<file path="src/rtl/game_flow_ctrl.sv">
// Pac-Man game-flow FSM: lives, level, pills, power timer, N-ghost collisions; EXTRA_LIFE_EN adds bonus lives.
// Latency: every output is registered, one CLOCK_50 cycle after the inputs/state that cause it.
// Backpressure: none; pill pulses outside PLAY are dropped and PAUSED freezes all timers.
module game_flow_ctrl #(
    parameter int N_GHOSTS         = 2,
    parameter int X_W              = 6,
    parameter int Y_W              = 5,
    parameter int START_LIVES      = 3,
    parameter int MAX_LIVES        = 7,
    parameter int PILLS_TOTAL      = 300,
    parameter int RESUME_CYCLES    = 250000000,
    parameter int CLEAR_CYCLES     = 100000000,
    parameter int FRIGHT_CYCLES    = 300000000,
    parameter int EXTRA_LIFE_PILLS = 1000,
    parameter int LIVES_W          = $clog2(MAX_LIVES + 1),
    parameter int PILL_W           = $clog2(PILLS_TOTAL + 1)
) (
    input  logic                      CLOCK_50,
    input  logic                      reset,
    input  logic                      start,
    input  logic                      pause,
    input  logic [X_W-1:0]            pac_x,
    input  logic [Y_W-1:0]            pac_y,
    input  logic [N_GHOSTS*X_W-1:0]   ghost_x,
    input  logic [N_GHOSTS*Y_W-1:0]   ghost_y,
    input  logic                      pill_eaten,
    input  logic                      power_eaten,
    output logic                      sprite_reset,
    output logic                      map_wr_reset,
    output logic                      ghost_enable,
    output logic                      frightened,
    output logic [N_GHOSTS-1:0]       ghost_eaten,
    output logic                      life_lost,
    output logic [LIVES_W-1:0]        lives,
    output logic [3:0]                level,
    output logic [PILL_W-1:0]         pills_left,
    output logic [2:0]                state
);

    localparam int DLY_MAX = (RESUME_CYCLES > CLEAR_CYCLES) ? RESUME_CYCLES : CLEAR_CYCLES;
    localparam int DLY_W   = (DLY_MAX > 1) ? $clog2(DLY_MAX) : 1;
    localparam int FR_W    = (FRIGHT_CYCLES > 1) ? $clog2(FRIGHT_CYCLES) : 1;

    localparam logic [DLY_W-1:0]   RESUME_LD  = DLY_W'(RESUME_CYCLES - 1);
    localparam logic [DLY_W-1:0]   CLEAR_LD   = DLY_W'(CLEAR_CYCLES - 1);
    localparam logic [FR_W-1:0]    FRIGHT_LD  = FR_W'(FRIGHT_CYCLES - 1);
    localparam logic [LIVES_W-1:0] LIVES_INIT = LIVES_W'(START_LIVES);
    localparam logic [LIVES_W-1:0] LIVES_MAX  = LIVES_W'(MAX_LIVES);
    localparam logic [PILL_W-1:0]  PILLS_INIT = PILL_W'(PILLS_TOTAL);

    typedef enum logic [2:0] {
        ST_IDLE   = 3'd0,
        ST_PLAY   = 3'd1,
        ST_RESUME = 3'd2,
        ST_CLEAR  = 3'd3,
        ST_PAUSED = 3'd4,
        ST_OVER   = 3'd5
    } state_t;

    state_t               st_q, st_d;
    logic [DLY_W-1:0]     dly_q, dly_d;
    logic [FR_W-1:0]      fr_cnt_q, fr_cnt_d;
    logic                 fright_d;
    logic [LIVES_W-1:0]   lives_d, lives_mid;
    logic [3:0]           level_d;
    logic [PILL_W-1:0]    pills_d;
    logic [N_GHOSTS-1:0]  ghost_eaten_d;
    logic                 life_lost_d;
    logic [N_GHOSTS-1:0]  hit, hit_prev;
    logic                 pill_any;

`ifdef EXTRA_LIFE_EN
    localparam int XL_W = (EXTRA_LIFE_PILLS > 1) ? $clog2(EXTRA_LIFE_PILLS) : 1;
    localparam logic [XL_W-1:0] XL_LAST = XL_W'(EXTRA_LIFE_PILLS - 1);
    // Position within the current bonus-life block of pills; survives level changes.
    logic [XL_W-1:0] xl_q, xl_d;
`endif

    assign state    = st_q;
    assign pill_any = pill_eaten | power_eaten;

    always_comb begin
        hit = '0;
        for (int i = 0; i < N_GHOSTS; i++) begin
            hit[i] = (ghost_x[i*X_W +: X_W] == pac_x) && (ghost_y[i*Y_W +: Y_W] == pac_y);
        end
    end

    always_comb begin
        st_d          = st_q;
        dly_d         = dly_q;
        fr_cnt_d      = fr_cnt_q;
        fright_d      = frightened;
        lives_d       = lives;
        lives_mid     = lives;
        level_d       = level;
        pills_d       = pills_left;
        ghost_eaten_d = '0;
        life_lost_d   = 1'b0;
`ifdef EXTRA_LIFE_EN
        xl_d          = xl_q;
`endif
        case (st_q)
            ST_IDLE: begin
                if (start) begin
                    st_d    = ST_PLAY;
                    lives_d = LIVES_INIT;
                    level_d = 4'd1;
                    pills_d = PILLS_INIT;
`ifdef EXTRA_LIFE_EN
                    xl_d    = '0;
`endif
                end
            end
            ST_PLAY: begin
                if (pill_any && pills_left != '0) pills_d = pills_left - PILL_W'(1);
`ifdef EXTRA_LIFE_EN
                if (pill_any) begin
                    if (xl_q == XL_LAST) begin
                        xl_d = '0;
                        if (lives != LIVES_MAX) lives_mid = lives + LIVES_W'(1);
                    end else begin
                        xl_d = xl_q + XL_W'(1);
                    end
                end
`endif
                lives_d = lives_mid;
                if (power_eaten) begin
                    fr_cnt_d = FRIGHT_LD;
                    fright_d = 1'b1;
                end else if (frightened) begin
                    if (fr_cnt_q == '0) fright_d = 1'b0;
                    else                fr_cnt_d = fr_cnt_q - FR_W'(1);
                end
                if (frightened) ghost_eaten_d = hit & ~hit_prev;
                // A lethal hit outranks level clear and pause; the award above lands first.
                if (!frightened && hit != '0) begin
                    life_lost_d = 1'b1;
                    fright_d    = 1'b0;
                    fr_cnt_d    = '0;
                    if (lives_mid > LIVES_W'(1)) begin
                        lives_d = lives_mid - LIVES_W'(1);
                        st_d    = ST_RESUME;
                        dly_d   = RESUME_LD;
                    end else begin
                        lives_d = '0;
                        st_d    = ST_OVER;
                    end
                end else if (pills_d == '0) begin
                    st_d     = ST_CLEAR;
                    dly_d    = CLEAR_LD;
                    fright_d = 1'b0;
                    fr_cnt_d = '0;
                end else if (pause && hit == '0) begin
                    st_d = ST_PAUSED;
                end
            end
            ST_RESUME: begin
                if (dly_q == '0) begin
                    if (pills_left == '0) begin
                        st_d  = ST_CLEAR;
                        dly_d = CLEAR_LD;
                    end else begin
                        st_d  = ST_PLAY;
                    end
                end else begin
                    dly_d = dly_q - DLY_W'(1);
                end
            end
            ST_CLEAR: begin
                if (dly_q == '0) begin
                    level_d = (level == 4'd15) ? level : level + 4'd1;
                    pills_d = PILLS_INIT;
                    st_d    = ST_RESUME;
                    dly_d   = RESUME_LD;
                end else begin
                    dly_d = dly_q - DLY_W'(1);
                end
            end
            ST_PAUSED: begin
                if (!pause) st_d = ST_PLAY;
            end
            ST_OVER: begin
                st_d = ST_OVER;
            end
            default: st_d = ST_IDLE;
        endcase
    end

    always_ff @(posedge CLOCK_50 or posedge reset) begin
        if (reset) begin
            st_q         <= ST_IDLE;
            dly_q        <= '0;
            fr_cnt_q     <= '0;
            frightened   <= 1'b0;
            lives        <= LIVES_INIT;
            level        <= 4'd0;
            pills_left   <= PILLS_INIT;
            ghost_eaten  <= '0;
            life_lost    <= 1'b0;
            hit_prev     <= '0;
            sprite_reset <= 1'b1;
            map_wr_reset <= 1'b1;
            ghost_enable <= 1'b0;
        end else begin
            st_q         <= st_d;
            dly_q        <= dly_d;
            fr_cnt_q     <= fr_cnt_d;
            frightened   <= fright_d;
            lives        <= lives_d;
            level        <= level_d;
            pills_left   <= pills_d;
            ghost_eaten  <= ghost_eaten_d;
            life_lost    <= life_lost_d;
            hit_prev     <= hit;
            // Strobes follow the state one cycle late so consumers see a clean registered edge.
            sprite_reset <= (st_q == ST_IDLE) || (st_q == ST_RESUME) || (st_q == ST_CLEAR);
            map_wr_reset <= (st_q == ST_IDLE) || (st_q == ST_CLEAR) || (st_q == ST_OVER);
            ghost_enable <= (st_q == ST_PLAY);
        end
    end

`ifdef EXTRA_LIFE_EN
    always_ff @(posedge CLOCK_50 or posedge reset) begin
        if (reset) xl_q <= '0;
        else       xl_q <= xl_d;
    end
`endif

endmodule

</file>
<file path="config.mk">
export PLATFORM = asap7
export DESIGN_NAME = game_flow_ctrl
export DESIGN_NICKNAME = d
export VERILOG_FILES = /design/src/rtl/game_flow_ctrl.sv
export SDC_FILE = /design/constraint.sdc
export NUM_CORES = 1
export LEC_CHECK = 0
export BUFFER_PORTS_ARGS = -buffer_cell BUFx2_ASAP7_75t_R
export CAP_MARGIN = 20
export CORE_AREA = 1 1 15.5 15.7
export CORNER = BC
export CTS_CLUSTER_DIAMETER = 40
export DETAILED_ROUTE_END_ITERATION = 6
export DIE_AREA = 0 0 16.5 16.7
export GPL_TIMING_DRIVEN = 0
export HOLD_SLACK_MARGIN = 8.0
export PLACE_DENSITY = 0.62
export SETUP_SLACK_MARGIN = 20.0
export SLEW_MARGIN = 20
export SYNTH_ARGS = -nofsm -noshare
export SYNTH_HDL_FRONTEND = slang
export SYNTH_SLANG_ARGS = --single-unit
</file>
<file path="constraint.sdc">
# times in ps, capacitances in fF
create_clock -name CLOCK_50 -period 438 [get_ports CLOCK_50]
set_input_delay 65.7 -clock CLOCK_50 [delete_from_list [all_inputs] [get_ports CLOCK_50]]
set_output_delay 65.7 -clock CLOCK_50 [all_outputs]
set_load 5 [all_outputs]
</file>
**After elaboration in Yosys (flattened, before gate mapping)**

Cells that the tools add are included.

- $add $sub $neg: 5
- Magnitude comparators: 1
- Eq/ne operators: 21
- Multiplexer cells: 44
- Bitwise operators: 3
- Reduce and logical (&&, ||, !) cells: 29

Operators with widths:

| cell | count |
|---|---|
| two-way mux 28 bit | 6 |
| two-way mux 29 bit | 5 |
| one-hot mux 28 bit (3 select lines) | 1 |
| two-way mux 9 bit | 4 |
| two-way mux 3 bit | 11 |
| logical NOT 29 bit | 1 |
| subtractor 29 x 1 -> 29 bit, second input constant | 1 |
| logical NOT 28 bit | 1 |
| subtractor 28 x 1 -> 28 bit, second input constant | 1 |
| one-hot mux 9 bit (3 select lines) | 1 |
| logical NOT 9 bit | 2 |
| one-hot mux 3 bit (6 select lines) | 1 |
| == test 6 bit | 2 |
| two-way mux 4 bit | 3 |
| != test 2 bit, second input constant | 6 |
| == test 5 bit | 2 |
| != test 3 bit, second input constant | 3 |
| AND reduction 3 bit | 3 |
| nonzero test 9 bit | 1 |
| subtractor 9 x 1 -> 9 bit, second input constant | 1 |
| one-hot mux 4 bit (2 select lines) | 1 |
| AND reduction 4 bit | 2 |
| two-way mux 1 bit | 7 |
| == test 3 x 2 -> 1 bit, second input constant | 2 |
| other kinds (22) | 35 |

- Bits in registers: 85
- Input bits: 39
- Output and inout bits: 26

**Depth between registers and ports, before layout**

Gate-level depths: netlist of the first run.

- Depth after elaboration: 8
- Depth in mapped cells: 13

**Worst setup path after synthesis of the first run**

No wires, ideal clock.

- Kind: input -> register
- Start point: input ghost_y[8]
- End point: register dly_q[18]
- Library setup time: 14.6 ps
- Arrival time: 284.4 ps
- Path slack: 139.0 ps
- Cell stages on the path: 12
- Path buffers: 3
- Path through: XNOR2x2 -> AND3x1 -> AND2x2 -> AO33x2 -> BUFx2 -> OR3x2 -> AO21x1 -> BUFx6f -> INVx8 -> BUFx12f -> OA21x2 -> OR2x2

- Word-level cells in the longest chain between the ends: 6
- Elaborated cells on any way between the ends: 9

RTL lines:

| element | line | text |
|---|---|---|
| start, declared | 25 | `input logic [N_GHOSTS*Y_W-1:0] ghost_y,` |
| == test 5 bit * | 85 | `hit[i] = (ghost_x[i*X_W +: X_W] == pac_x) && (ghost_y[i*Y_W +: Y_W] == pac_y);` |
| logical AND 1 bit * | 85 |  |
| nonzero test 2 bit * | 137 | `if (!frightened && hit != '0) begin` |
| logical AND 1 bit * | 137 |  |
| != test 3 bit (no source line) or two-way mux 28 bit (tied branches) | n/a |  |
| AND reduction 4 bit (no source line) or one-hot mux 28 bit (3 select lines) (tied branches) | n/a |  |
| end signal, assigned | 207 | `dly_q <= dly_d;` |
| end, declared | 61 | `logic [DLY_W-1:0] dly_q, dly_d;` |

Every way passes the cells marked *; elsewhere a longest branch is shown, timed or not.
A chain may end at the register's enable or synchronous reset.

**Worst setup path after layout of the first run**

- Start point: register pills_left[2]
- End point: register dly_q[18]

- Word-level cells in the longest chain between the ends: 7
- Elaborated cells on any way between the ends: 10

RTL lines:

| element | line | text |
|---|---|---|
| start, declared | 36 | `output logic [PILL_W-1:0] pills_left,` |
| start signal, assigned | 212 | `pills_left <= pills_d;` |
| parallel branches: the longest is 6 deep, another holds subtractor 9 x 1 -> 9 bit | n/a |  |
| AND reduction 4 bit (no source line) * | n/a |  |

Mark *: on every way between the ends. The select of a mux whose other input is x is not followed.

==> flow_metrics.env, run 1 <==
export IMPL_grt_max_degree=45
export IMPL_post_route_min_period_ps=309
export IMPL_required_ps=473
export IMPL_reg2reg_depth=12
export IMPL_worstPathArrival_ps=344
export IMPL_postCtsSetupRepairBufs=0
export IMPL_timing_rr_end="dly_q[18]"
export IMPL_max_vdd_ir_drop_v=0.00317
export IMPL_crit_chain="AND5x2 > AO32x1 > BUFx6f > OA211x2 > NAND3x1 > OR3x2 > AO21x1 > BUFx6f > INVx8 > BUFx12f > OA21x2 > OR2x2"
export IMPL_slew_viol_final=0
export IMPL_grt_usage_pct=8.12
export IMPL_core_area_um2=211
export IMPL_fin_skew_ps=3.64
export IMPL_power_density_mw_per_mm2=16200
export IMPL_overflow=0
export IMPL_clk_latency_ps=49
export IMPL_fmax_ghz=3.24
export IMPL_cpMostUsedCell="BUFx6f"
export IMPL_final_seq_area_um2=32.2
export IMPL_clockBufferDepth=2
export IMPL_rrSetupSlack_ps=129
export IMPL_drt_pass1_iterations=4
export IMPL_slew_headroom_pct=65.8
export IMPL_port_buffer_count=64
export IMPL_nFillCells=1087
export IMPL_post_cts_resized=0
export IMPL_timing_rr_start="pills_left[2]"
export IMPL_io_pins=65
export IMPL_routed_wl_mm=1.79
export IMPL_clock_sinks=85
export IMPL_synthCells=603
export IMPL_rsz0062_at_grt="false"
export IMPL_syn_area_per_cell_um2=0.137
export IMPL_cts_root_buffer="BUFx4"
export IMPL_layout_cells_most_common="BUFx2"
export IMPL_fp_dieW_um=16.5
export IMPL_syn_to_final_growth_pct=16.6
export IMPL_numCtsBuffers=9
export IMPL_min_period_over_period_pct=70.5
export IMPL_dp_slack_ps=107
export IMPL_setup_worst_path_start="pills_left[2]"
export IMPL_final_cell_mix="BUFx2, DFFASRHQNx1, TIEHIx1"
export IMPL_place_hpwl_mm=1.37
export IMPL_antenna_left=0
export IMPL_rows=54
export IMPL_status="finished clean"
export IMPL_grt_first_pass_wirelength_mm=2.93
export IMPL_fin_ws_ps=129
export IMPL_leakage_nw=50.5
export IMPL_multi_input_area_um2=43.8
export IMPL_worstSetupEndpoint="dly_q[18]"
export IMPL_hold_class="in2async"
export IMPL_start_util_pct=39.1
export IMPL_netlist_area_um2=82.6
export IMPL_h_tree_depth=3
export IMPL_setup_violations=0
export IMPL_grt_pass1_vias=5935
export IMPL_critPathBufInv=4
export IMPL_critPathLaunchType="register"
export IMPL_final_hold_viol_count=0
export IMPL_wl_per_cell_um=2.05
export IMPL_ys_seq_area_share_pct=39.0
export IMPL_max_stage_delay_ps=60
export IMPL_drv_cap=0
export IMPL_crit_cells=12
export IMPL_cts_tree="built"
export IMPL_cts_hold_buffers_added=0
export IMPL_yosys_warnings=1
export IMPL_diodes=0
export IMPL_tightest_slew_ps=109
export IMPL_drtIter0Drc=108
export IMPL_dieHeight_um=16.7
export IMPL_critical_path_class="reg2reg"
export IMPL_vias=6262
export IMPL_tns_ps=0
export IMPL_ys_ff_latch=85
export IMPL_synth_distinct_cells=41
export IMPL_critical_path_top_delay_family="simple AND/OR/NAND/NOR gates"
export IMPL_place_congestion=0.541
export IMPL_routed_via_density=7.15
export IMPL_cp_slowest_cell="DFFASRHQNx1"
export IMPL_clk_pin_slew_ps=20
export IMPL_synthFlopType="DFFASRHQNx1"
export IMPL_layout_drive_gt1_share_pct=29.2
export IMPL_die_area_um2=276
export IMPL_synthArstFlopShare_pct=100
export IMPL_cp_end_kind="register"
export IMPL_drc=0
export IMPL_layout_nets=802
export IMPL_crit_fanout=10
==> worst reg2reg max path: stages (launching register included) <==
cell and delay, ps:
DFFASRHQNx1 60, AND5x2 37, AO32x1 21, BUFx6f 16, OA211x2 24, NAND3x1 8
OR3x2 30, AO21x1 21, BUFx6f 18, INVx8 11, BUFx12f 14, OA21x2 21
OR2x2 14
==> cells by family after synthesis <==
logic type	share of synthesized area, %
AO/OA/AOI/OAI	28.3
AND/OR/NAND/NOR	20.8
buffers and inverters	7.89
flip-flops	39.0
XOR/XNOR	3.88
other	0.0530
==> per-layer routing <==
metal | track usage (%) | up-vias | routed length (µm)
M1 | - | 2373 | -
M2 | 18.8 | 3524 | 702
M3 | 16.5 | 333 | 905
M4 | 2.71 | 32 | 158
M5 | 1.68 | 0 | 27
M6 | 0 | 0 | 0
M7 | 0 | - | 0
==> Yosys cell counts (all sizes together), types with 10 or more instances <==
master	count	area, µm²
AND2	25	2.19
AND3	43	3.76
AND4	28	2.86
AND5	13	1.87
AO21	67	5.88
AOI21	24	2.80
BUF	31	3.12
DFFASRHQN	85	32.2
INV	75	3.40
NAND2	19	1.66
NOR2	26	2.27
OA21	38	3.88
OAI21	28	3.27
OAI22	17	2.48
OR2	10	0.875
OR3	14	1.24
XNOR2	16	2.57
==> sequential cells by signal (all words and copies together), names as in the netlist <==
signal,flops
state,3
hit_prev,2
lives,3
life_lost,1
ghost_enable,1
sprite_reset,1
fr_cnt_q,29
level,4
map_wr_reset,1
pills_left,9
frightened,1
ghost_eaten,2
dly_q,28
==> stage by stage <==
stage / util, % / cells / instance area (µm²) / hold WS [ps] / power, mW
after floorplan: - / 687 / 86.3 / 35.8 / 1.23
after global placement: 44.6 / 859 / 94.1 / 36.5 / 1.36
after detailed placement: 44.7 / 860 / 94.4 / 36.7 / 1.37
after CTS: 45.6 / 876 / 96.3 / 36.7 / 1.56
after global routing: 45.6 / 876 / 96.3 / 36.2 / 1.61
final: 45.6 / 876 / 96.3 / 35.9 / 1.56
==> how the worst min path moves through the flow <==
stage                       startpoint             end  slack (ps)  cells past startpoint
final                            reset    fr_cnt_q[15]          36                      2
after CTS                        reset    fr_cnt_q[15]          37                      2
after detailed placement   hit_prev[1]  ghost_eaten[1]          37                      1
after floorplan           fr_cnt_q[28]    fr_cnt_q[28]          36                      1
after global routing             reset    fr_cnt_q[15]          36                      2
after global placement     hit_prev[1]  ghost_eaten[1]          36                      1
==> final cells by class <==
| class | instances | area share (%) |
|---|---|---|
| sequential | 85 | 33.5 |
| tap | 108 | 3.27 |
| tie | 85 | 3.86 |
| clock buffer | 12 | 1.56 |
| multi-input combinational | 411 | 45.5 |
| buffer | 31 | 3.24 |
| timing repair buffer | 65 | 5.18 |
| inverter | 75 | 3.56 |
| clock inverter | 4 | 0.363 |
==> power by group <==
part	internal (mW)	switching (mW)
combinational	0.402	0.508
clock	0.0908	0.106
sequential	0.363	0.0878
total	0.856	0.702
No activity file was read; power rests on OpenSTA's default activity.
==> inputs of run 2 (changes only) <==
--- a/config.mk
+++ b/config.mk
@@ -5,16 +5,17 @@
 export SDC_FILE = /design/constraint.sdc
 export NUM_CORES = 1
 export LEC_CHECK = 0
+export ABC_AREA = 1
 export BUFFER_PORTS_ARGS = -buffer_cell BUFx2_ASAP7_75t_R
 export CAP_MARGIN = 20
-export CORE_AREA = 1 1 15.5 15.7
+export CORE_AREA = 1 1 16.5 16.7
 export CORNER = BC
 export CTS_CLUSTER_DIAMETER = 40
 export DETAILED_ROUTE_END_ITERATION = 6
-export DIE_AREA = 0 0 16.5 16.7
+export DIE_AREA = 0 0 17.5 17.7
 export GPL_TIMING_DRIVEN = 0
 export HOLD_SLACK_MARGIN = 8.0
-export PLACE_DENSITY = 0.62
+export PLACE_DENSITY = 0.64
 export SETUP_SLACK_MARGIN = 20.0
 export SLEW_MARGIN = 20
 export SYNTH_ARGS = -nofsm -noshare
==> constraint.sdc (replaced) <==
# times in ps, capacitances in fF
create_clock -name CLOCK_50 -period 270 [get_ports CLOCK_50]
set_input_delay 40.5 -clock CLOCK_50 [delete_from_list [all_inputs] [get_ports CLOCK_50]]
set_output_delay 40.5 -clock CLOCK_50 [all_outputs]
set_load 5 [all_outputs]
==> run 2 against run 1 <==
The run now ends with setup timing unresolved; via count is 7.6% higher; wire length is 3.1% higher; final cell count is 25% higher; clock power is 54% higher; sequential share of layout area is 6.6 points lower; largest power group is now the clock network.
==> flow_metrics.env, run 2 <==
export IMPL_status="finished with violations"
export IMPL_violations="setup timing"
export IMPL_yosysTopAreaCell="DFFASRHQNx1"
export IMPL_vias=6737
export IMPL_overflow=0
export IMPL_antenna_left=0
export IMPL_hold_class="in2reg"
export IMPL_layout_nets=1016
export IMPL_syn_to_final_growth_pct=28.1
export IMPL_drtIter0Drc=101
export IMPL_worstPathArrival_ps=317
export IMPL_synthArstFlopShare_pct=100
export IMPL_power_density_mw_per_mm2=5750
export IMPL_postLayoutCellArea_um2=120
export IMPL_drc=0
export IMPL_largest_register="fr_cnt_q"
export IMPL_hold_slack_ps=16.9
export IMPL_grt_pass1_vias=6328
export IMPL_synthCells=735
export IMPL_clock_sinks=85
export IMPL_crit_fanout=7
export IMPL_syn_area_per_cell_um2=0.128
export IMPL_yosys_top_cells_area="DFFASRHQNx1, NAND2x1, OAI21x1, NOR2x1, INVx1"
export IMPL_wl_m3_um=984
export IMPL_routed_wl_m4_um=132
export IMPL_place_hpwl_mm=1.33
export IMPL_layout_cells_most_common="NAND2x1"
export IMPL_hold_depth=4
export IMPL_leakage_nw=84.0
export IMPL_rsz0062_at_grt="true"
export IMPL_synth_common_cells="NAND2x1, INVx1, DFFASRHQNx1"
export IMPL_ys_ff_latch=85
export IMPL_critPathLaunchType="register"
export IMPL_die_area_um2=310
export IMPL_dieHeight_um=17.7
export IMPL_synth_most_common_cell="NAND2x1"
export IMPL_cts_root_buffer="BUFx4"
export IMPL_io_pins=65
export IMPL_required_ps=306
export IMPL_numCtsBuffers=9
export IMPL_fp_dieW_um=17.5
export IMPL_layout_drive_gt1_share_pct=33.0
export IMPL_synthFlopType="DFFASRHQNx1"
export IMPL_core_area_um2=238
export IMPL_reg2reg_depth=16
export IMPL_nFillCells=1194
export IMPL_dp_slack_ps=-45.0
export IMPL_drv_cap=0
export IMPL_m2Wirelength_um=701
export IMPL_place_congestion=0.549
export IMPL_fin_skew_ps=3.70
export IMPL_power_uw=690
export IMPL_slew_headroom_pct=66.5
export IMPL_netlist_area_um2=93.7
export IMPL_final_hold_viol_count=0
export IMPL_routed_wl_mm=1.85
export IMPL_min_period_over_period_pct=104
export IMPL_wl_per_cell_um=1.69
export IMPL_post_route_min_period_ps=281
export IMPL_port_buffer_count=64
export IMPL_fmax_ghz=3.56
export IMPL_synth_top_area_share_pct=34.4
export IMPL_fin_ws_ps=-10.9
export IMPL_grt_usage_pct=7.46
export IMPL_drt_pass1_iterations=3
export IMPL_grt_first_pass_wirelength_mm=3.05
export IMPL_yosys_warnings=1
export IMPL_clockBufferDepth=2
export IMPL_rows=57
export IMPL_largestRegisters="fr_cnt_q (29), dly_q (28), pills_left (9)"
export IMPL_h_tree_depth=3
export IMPL_ys_seq_area_share_pct=34.4
export IMPL_synth_distinct_cells=31
export IMPL_cp_end_kind="register"
export IMPL_routed_via_density=6.15
export IMPL_cts_tree="built"
export IMPL_grt_max_degree=45
export IMPL_tightest_slew_ps=107
export IMPL_clk_pin_slew_ps=21
export IMPL_max_vdd_ir_drop_v=0.00304
export IMPL_final_cell_mix="NAND2x1, INVx1, DFFASRHQNx1, TIEHIx1, BUFx2"
export IMPL_slew_viol_final=0
export IMPL_clk_latency_ps=50
export IMPL_critical_path_class="reg2reg"
export IMPL_dpl_cell_area_um2=107
export IMPL_largest_reg_flops=29
export IMPL_diodes=0
export IMPL_start_util_pct=39.4
export IMPL_setup_violations=52
## run 2: repair_timing
item	CTS	global route
hold endpoints to repair	0	1
cloned	7	1
hold buffers	0	1
pin swaps	42	34
setup buffers	52	21
resized for setup	57	19
endpoints found under the setup margin	74	74
## run 2: logic make-up after synthesis
kind of cell              share of synthesized area (%)
buffers and inverters                              7.53
other                                            0.0467
AOI/OAI and AO/OA                                  19.0
and+or+nand+nor                                    32.4
DFF                                                34.4
xor gates and xnor gates                           6.67
## run 2: stage by stage
| step | std cells | util, % | TNS, ps |
|---|---|---|---|
| after CTS | 1073 | 49.2 | -308 |
| final | 1096 | 50.5 | -421 |
| after floorplan | 819 | - | -837 |
| after detailed placement | 998 | 44.9 | -2238 |
| after global placement | 997 | 44.8 | -2210 |
| after global routing | 1096 | 50.5 | -1051 |
## run 2: power by group
group	internal, mW	switching (mW)
clock network	0.120	0.184
registers	0.297	0.00000306
logic	0.0400	0.0491
## run 2: layout make-up
| type | instances | area (µm²) | share of cell area, % |
|---|---|---|---|
| buffer | 25 | 3.69 | 3.07 |
| clock buffer | 10 | 1.15 | 0.960 |
| clock inverter | 6 | 0.539 | 0.449 |
| inverter | 106 | 4.87 | 4.06 |
| multi-input combinational | 519 | 57.0 | 47.5 |
| sequential | 85 | 32.2 | 26.8 |
| tap | 114 | 3.32 | 2.77 |
| tie | 85 | 3.72 | 3.10 |
| timing repair buffer | 146 | 13.5 | 11.3 |
## run 2: worst max-delay path: stages (launching register included)
cell and delay (ps):
DFFASRHQNx1 45, BUFx6f 16, NAND2x2 9, NOR2x2 11, BUFx6f 17, BUFx6f 13, XOR2x2 25, NOR2x1 8
NOR2x1 11, NAND2x1 9, NOR2x1 11, AOI21x1 13, OAI21x1 14, BUFx6f 18, BUFx6f 14, NAND2x2 13
AOI21x1 13
## run 2: worst paths after layout
kind	to	slack (ps)	from
setup / recovery	dly_q[23]	-11	pills_left[1]
hold / removal	pills_left[8]	17	pill_eaten
setup reg to reg	dly_q[23]	-11	pills_left[1]
min in group asynchronous	fr_cnt_q[17]	20	reset
hold reg to reg	ghost_eaten[1]	38	hit_prev[1]
max in group asynchronous	pills_left[3]	161	reset
## run 2: routing by layer
metal	share of wire [%]	global-route usage (%)	vias up
M7	0	0	-
M4	7.1	2.25	44
M3	53	15.8	254
M1	-	-	2719
M6	0	0	0
M2	38	16.9	3720
M5	1.7	1.38	0
==> inputs of run 3 (changes only) <==
--- a/config.mk
+++ b/config.mk
@@ -21,3 +21,4 @@
 export SYNTH_ARGS = -nofsm -noshare
 export SYNTH_HDL_FRONTEND = slang
 export SYNTH_SLANG_ARGS = --single-unit
+export TNS_END_PERCENT = 50
==> constraint.sdc (replaced) <==
# times in ps, capacitances in fF
create_clock -name CLOCK_50 -period 270 [get_ports CLOCK_50]
set_input_delay 81 -clock CLOCK_50 [delete_from_list [all_inputs] [get_ports CLOCK_50]]
set_output_delay 81 -clock CLOCK_50 [all_outputs]
set_load 5 [all_outputs]
==> run 3 against run 2 <==
The flow still finishes with violations (setup timing); core utilization down 0.52 points; critical path depth up 1; via count down 0.30%; total power up 5.8%; die area unchanged; final area down 1.0%; critical path type unchanged; final cell count down 1.6%; worst hold slack better by 19 ps; largest cell class unchanged; global-route usage up 0.079 points; wire length up 0.92%.
==> flow_metrics.env, run 3 (synthesized netlist as in run 2, its figures left out) <==
export IMPL_status="finished with violations"
export IMPL_violations="setup timing"
export IMPL_cpMostUsedCell="BUFx6f"
export IMPL_grt_pass1_vias=6366
export IMPL_largest_reg_flops=29
export IMPL_routed_via_density=6.23
export IMPL_drc=0
export IMPL_rows=57
export IMPL_fin_ws_ps=-18.8
export IMPL_hold_slack_ps=35.7
export IMPL_cp_slowest_cell="DFFASRHQNx1"
export IMPL_cts_root_buffer="BUFx4"
export IMPL_crit_chain="BUFx6f > NAND2x2 > NOR2x2 > NAND2x2 > OAI21x1 > BUFx6f > BUFx6f > NOR2x2 > NOR2x1 > NAND2x1 > NOR2x1 > AOI21x1 > AND3x1 > BUFx6f > BUFx12f > NAND2x1 > NAND2x1"
export IMPL_layout_cells_most_common="NAND2x1"
export IMPL_routed_wl_mm=1.87
export IMPL_overflow=0
export IMPL_p_comb_share_pct=12.0
export IMPL_min_period_over_period_pct=107
export IMPL_numCtsBuffers=9
export IMPL_clk_pin_slew_ps=20
export IMPL_clock_sinks=85
export IMPL_slew_headroom_pct=63.4
export IMPL_m2Wirelength_um=740
export IMPL_post_route_min_period_ps=289
export IMPL_pwr_share_seq_pct=40.7
export IMPL_hold_class="reg2reg"
export IMPL_grt_max_degree=47
export IMPL_drt_pass1_iterations=2
export IMPL_tightest_slew_ps=117
export IMPL_layout_drive_gt1_share_pct=32.1
export IMPL_rrSetupSlack_ps=-19
export IMPL_grt_first_pass_wirelength_mm=3.06
export IMPL_largestRegisters="fr_cnt_q (29), dly_q (28), pills_left (9)"
export IMPL_max_stage_delay_ps=45
export IMPL_sw_frac_of_total_pct=30.1
export IMPL_syn_to_final_growth_pct=26.7
export IMPL_p_clk_share_pct=47.3
export IMPL_cts_tree="built"
export IMPL_hold_path_startpoint="hit_prev[0]"
export IMPL_fmax_ghz=3.46
export IMPL_drtIter0Drc=98
export IMPL_final_hold_viol_count=0
export IMPL_critPathLaunchType="register"
export IMPL_highest_layer="M5"
export IMPL_drv_cap=0
export IMPL_final_cell_mix="NAND2x1, INVx1, DFFASRHQNx1, TIEHIx1, BUFx2"
export IMPL_place_congestion=0.536
export IMPL_dieHeight_um=17.7
export IMPL_cp_end_kind="register"
export IMPL_die_area_um2=310
export IMPL_max_vdd_ir_drop_v=0.00346
export IMPL_wl_per_cell_um=1.73
export IMPL_place_hpwl_mm=1.33
export IMPL_fin_skew_ps=4.12
export IMPL_power_uw=730
export IMPL_wl_m3_um=962
export IMPL_slew_viol_final=0
export IMPL_h_tree_depth=3
export IMPL_largest_register="fr_cnt_q"
export IMPL_routed_wl_m4_um=122
export IMPL_internal_power_uw=510
export IMPL_layout_nets=1000
export IMPL_io_pins=65
export IMPL_fp_dieW_um=17.5
export IMPL_tns_ps=-592
export IMPL_grt_usage_pct=7.54
export IMPL_antenna_left=0
export IMPL_vias=6717
export IMPL_diodes=0
export IMPL_rsz0062_at_grt="true"
export IMPL_core_area_um2=238
export IMPL_crit_fanout=10
export IMPL_worstPathArrival_ps=324
export IMPL_required_ps=305
export IMPL_setup_worst_path_start="pills_left[5]"
export IMPL_clockBufferDepth=2
export IMPL_clk_latency_ps=50
export IMPL_critical_path_class="reg2reg"
export IMPL_setup_violations=57
export IMPL_dp_slack_ps=-69.8
export IMPL_leakage_nw=81.8
export IMPL_power_density_mw_per_mm2=6140
export IMPL_start_util_pct=39.4
export IMPL_timing_rr_start="pills_left[5]"
export IMPL_port_buffer_count=64
export IMPL_switching_power_uw=220
[run 3: timing repair]
action	4_1_cts	5_1_grt
hold buffers	0	0
setup buffers	41	21
endpoints found under the setup margin	75	76
pin swaps	42	35
gates cloned	4	0
resized for setup	51	20
[run 3: power by group through the flow]
| stage | clock (mW) | sequential [mW] | combinational, mW |
|---|---|---|---|
| after floorplan | 0 | 0.307 | 0.0612 |
| after global placement | 0 | 0.307 | 0.0821 |
| after detailed placement | 0 | 0.307 | 0.0847 |
| after CTS | 0.350 | 0.297 | 0.0876 |
| after global routing | 0.363 | 0.297 | 0.0920 |
| final | 0.346 | 0.297 | 0.0874 |
[run 3: stage by stage]
stage | cell area [µm²] | instances | utilization (%)
5_1_grt | 119 | 1079 | 50.0
2_1_floorplan | 98.3 | 819 | -
3_3_place_gp | 106 | 997 | 44.7
3_5_place_dp | 107 | 998 | 44.9
4_1_cts | 116 | 1058 | 48.7
6_report | 119 | 1079 | 50.0
[run 3: path summary, 6_finish.rpt]
kind | end | cells past startpoint
max | fr_cnt_q[23] | 17
min | ghost_eaten[0] | 1
max reg2reg | fr_cnt_q[23] | 17
min reg2reg | ghost_eaten[0] | 1
max in group asynchronous | pills_left[8] | 3
min in group asynchronous | dly_q[22] | 2
[run 3: cell type report]
cell class                 instances  area [µm²]
buffer                            25        3.44
clock buffer                      13        1.79
clock inverter                     2       0.146
fill                            1288         119
inverter                         106        5.12
multi-input combinational        518        57.1
sequential                        85        32.2
tap                              114        3.32
tie                               85        3.72
timing repair buffer             131        12.0
[run 3: critical path: cells and delay by family, from the launching register on]
family,cells,cell delay (ps)
AO/OA/AOI/OAI,2,29
buffers and inverters,5,80
AND/OR/NAND/NOR,10,114
flip-flops,1,45
[run 3: routing by layer]
metal,up-vias,global-route usage [%]
M7,-,0
M6,0,0
M5,0,1.50
M4,54,2.50
M3,245,15.7
M2,3738,17.1
M1,2680,-
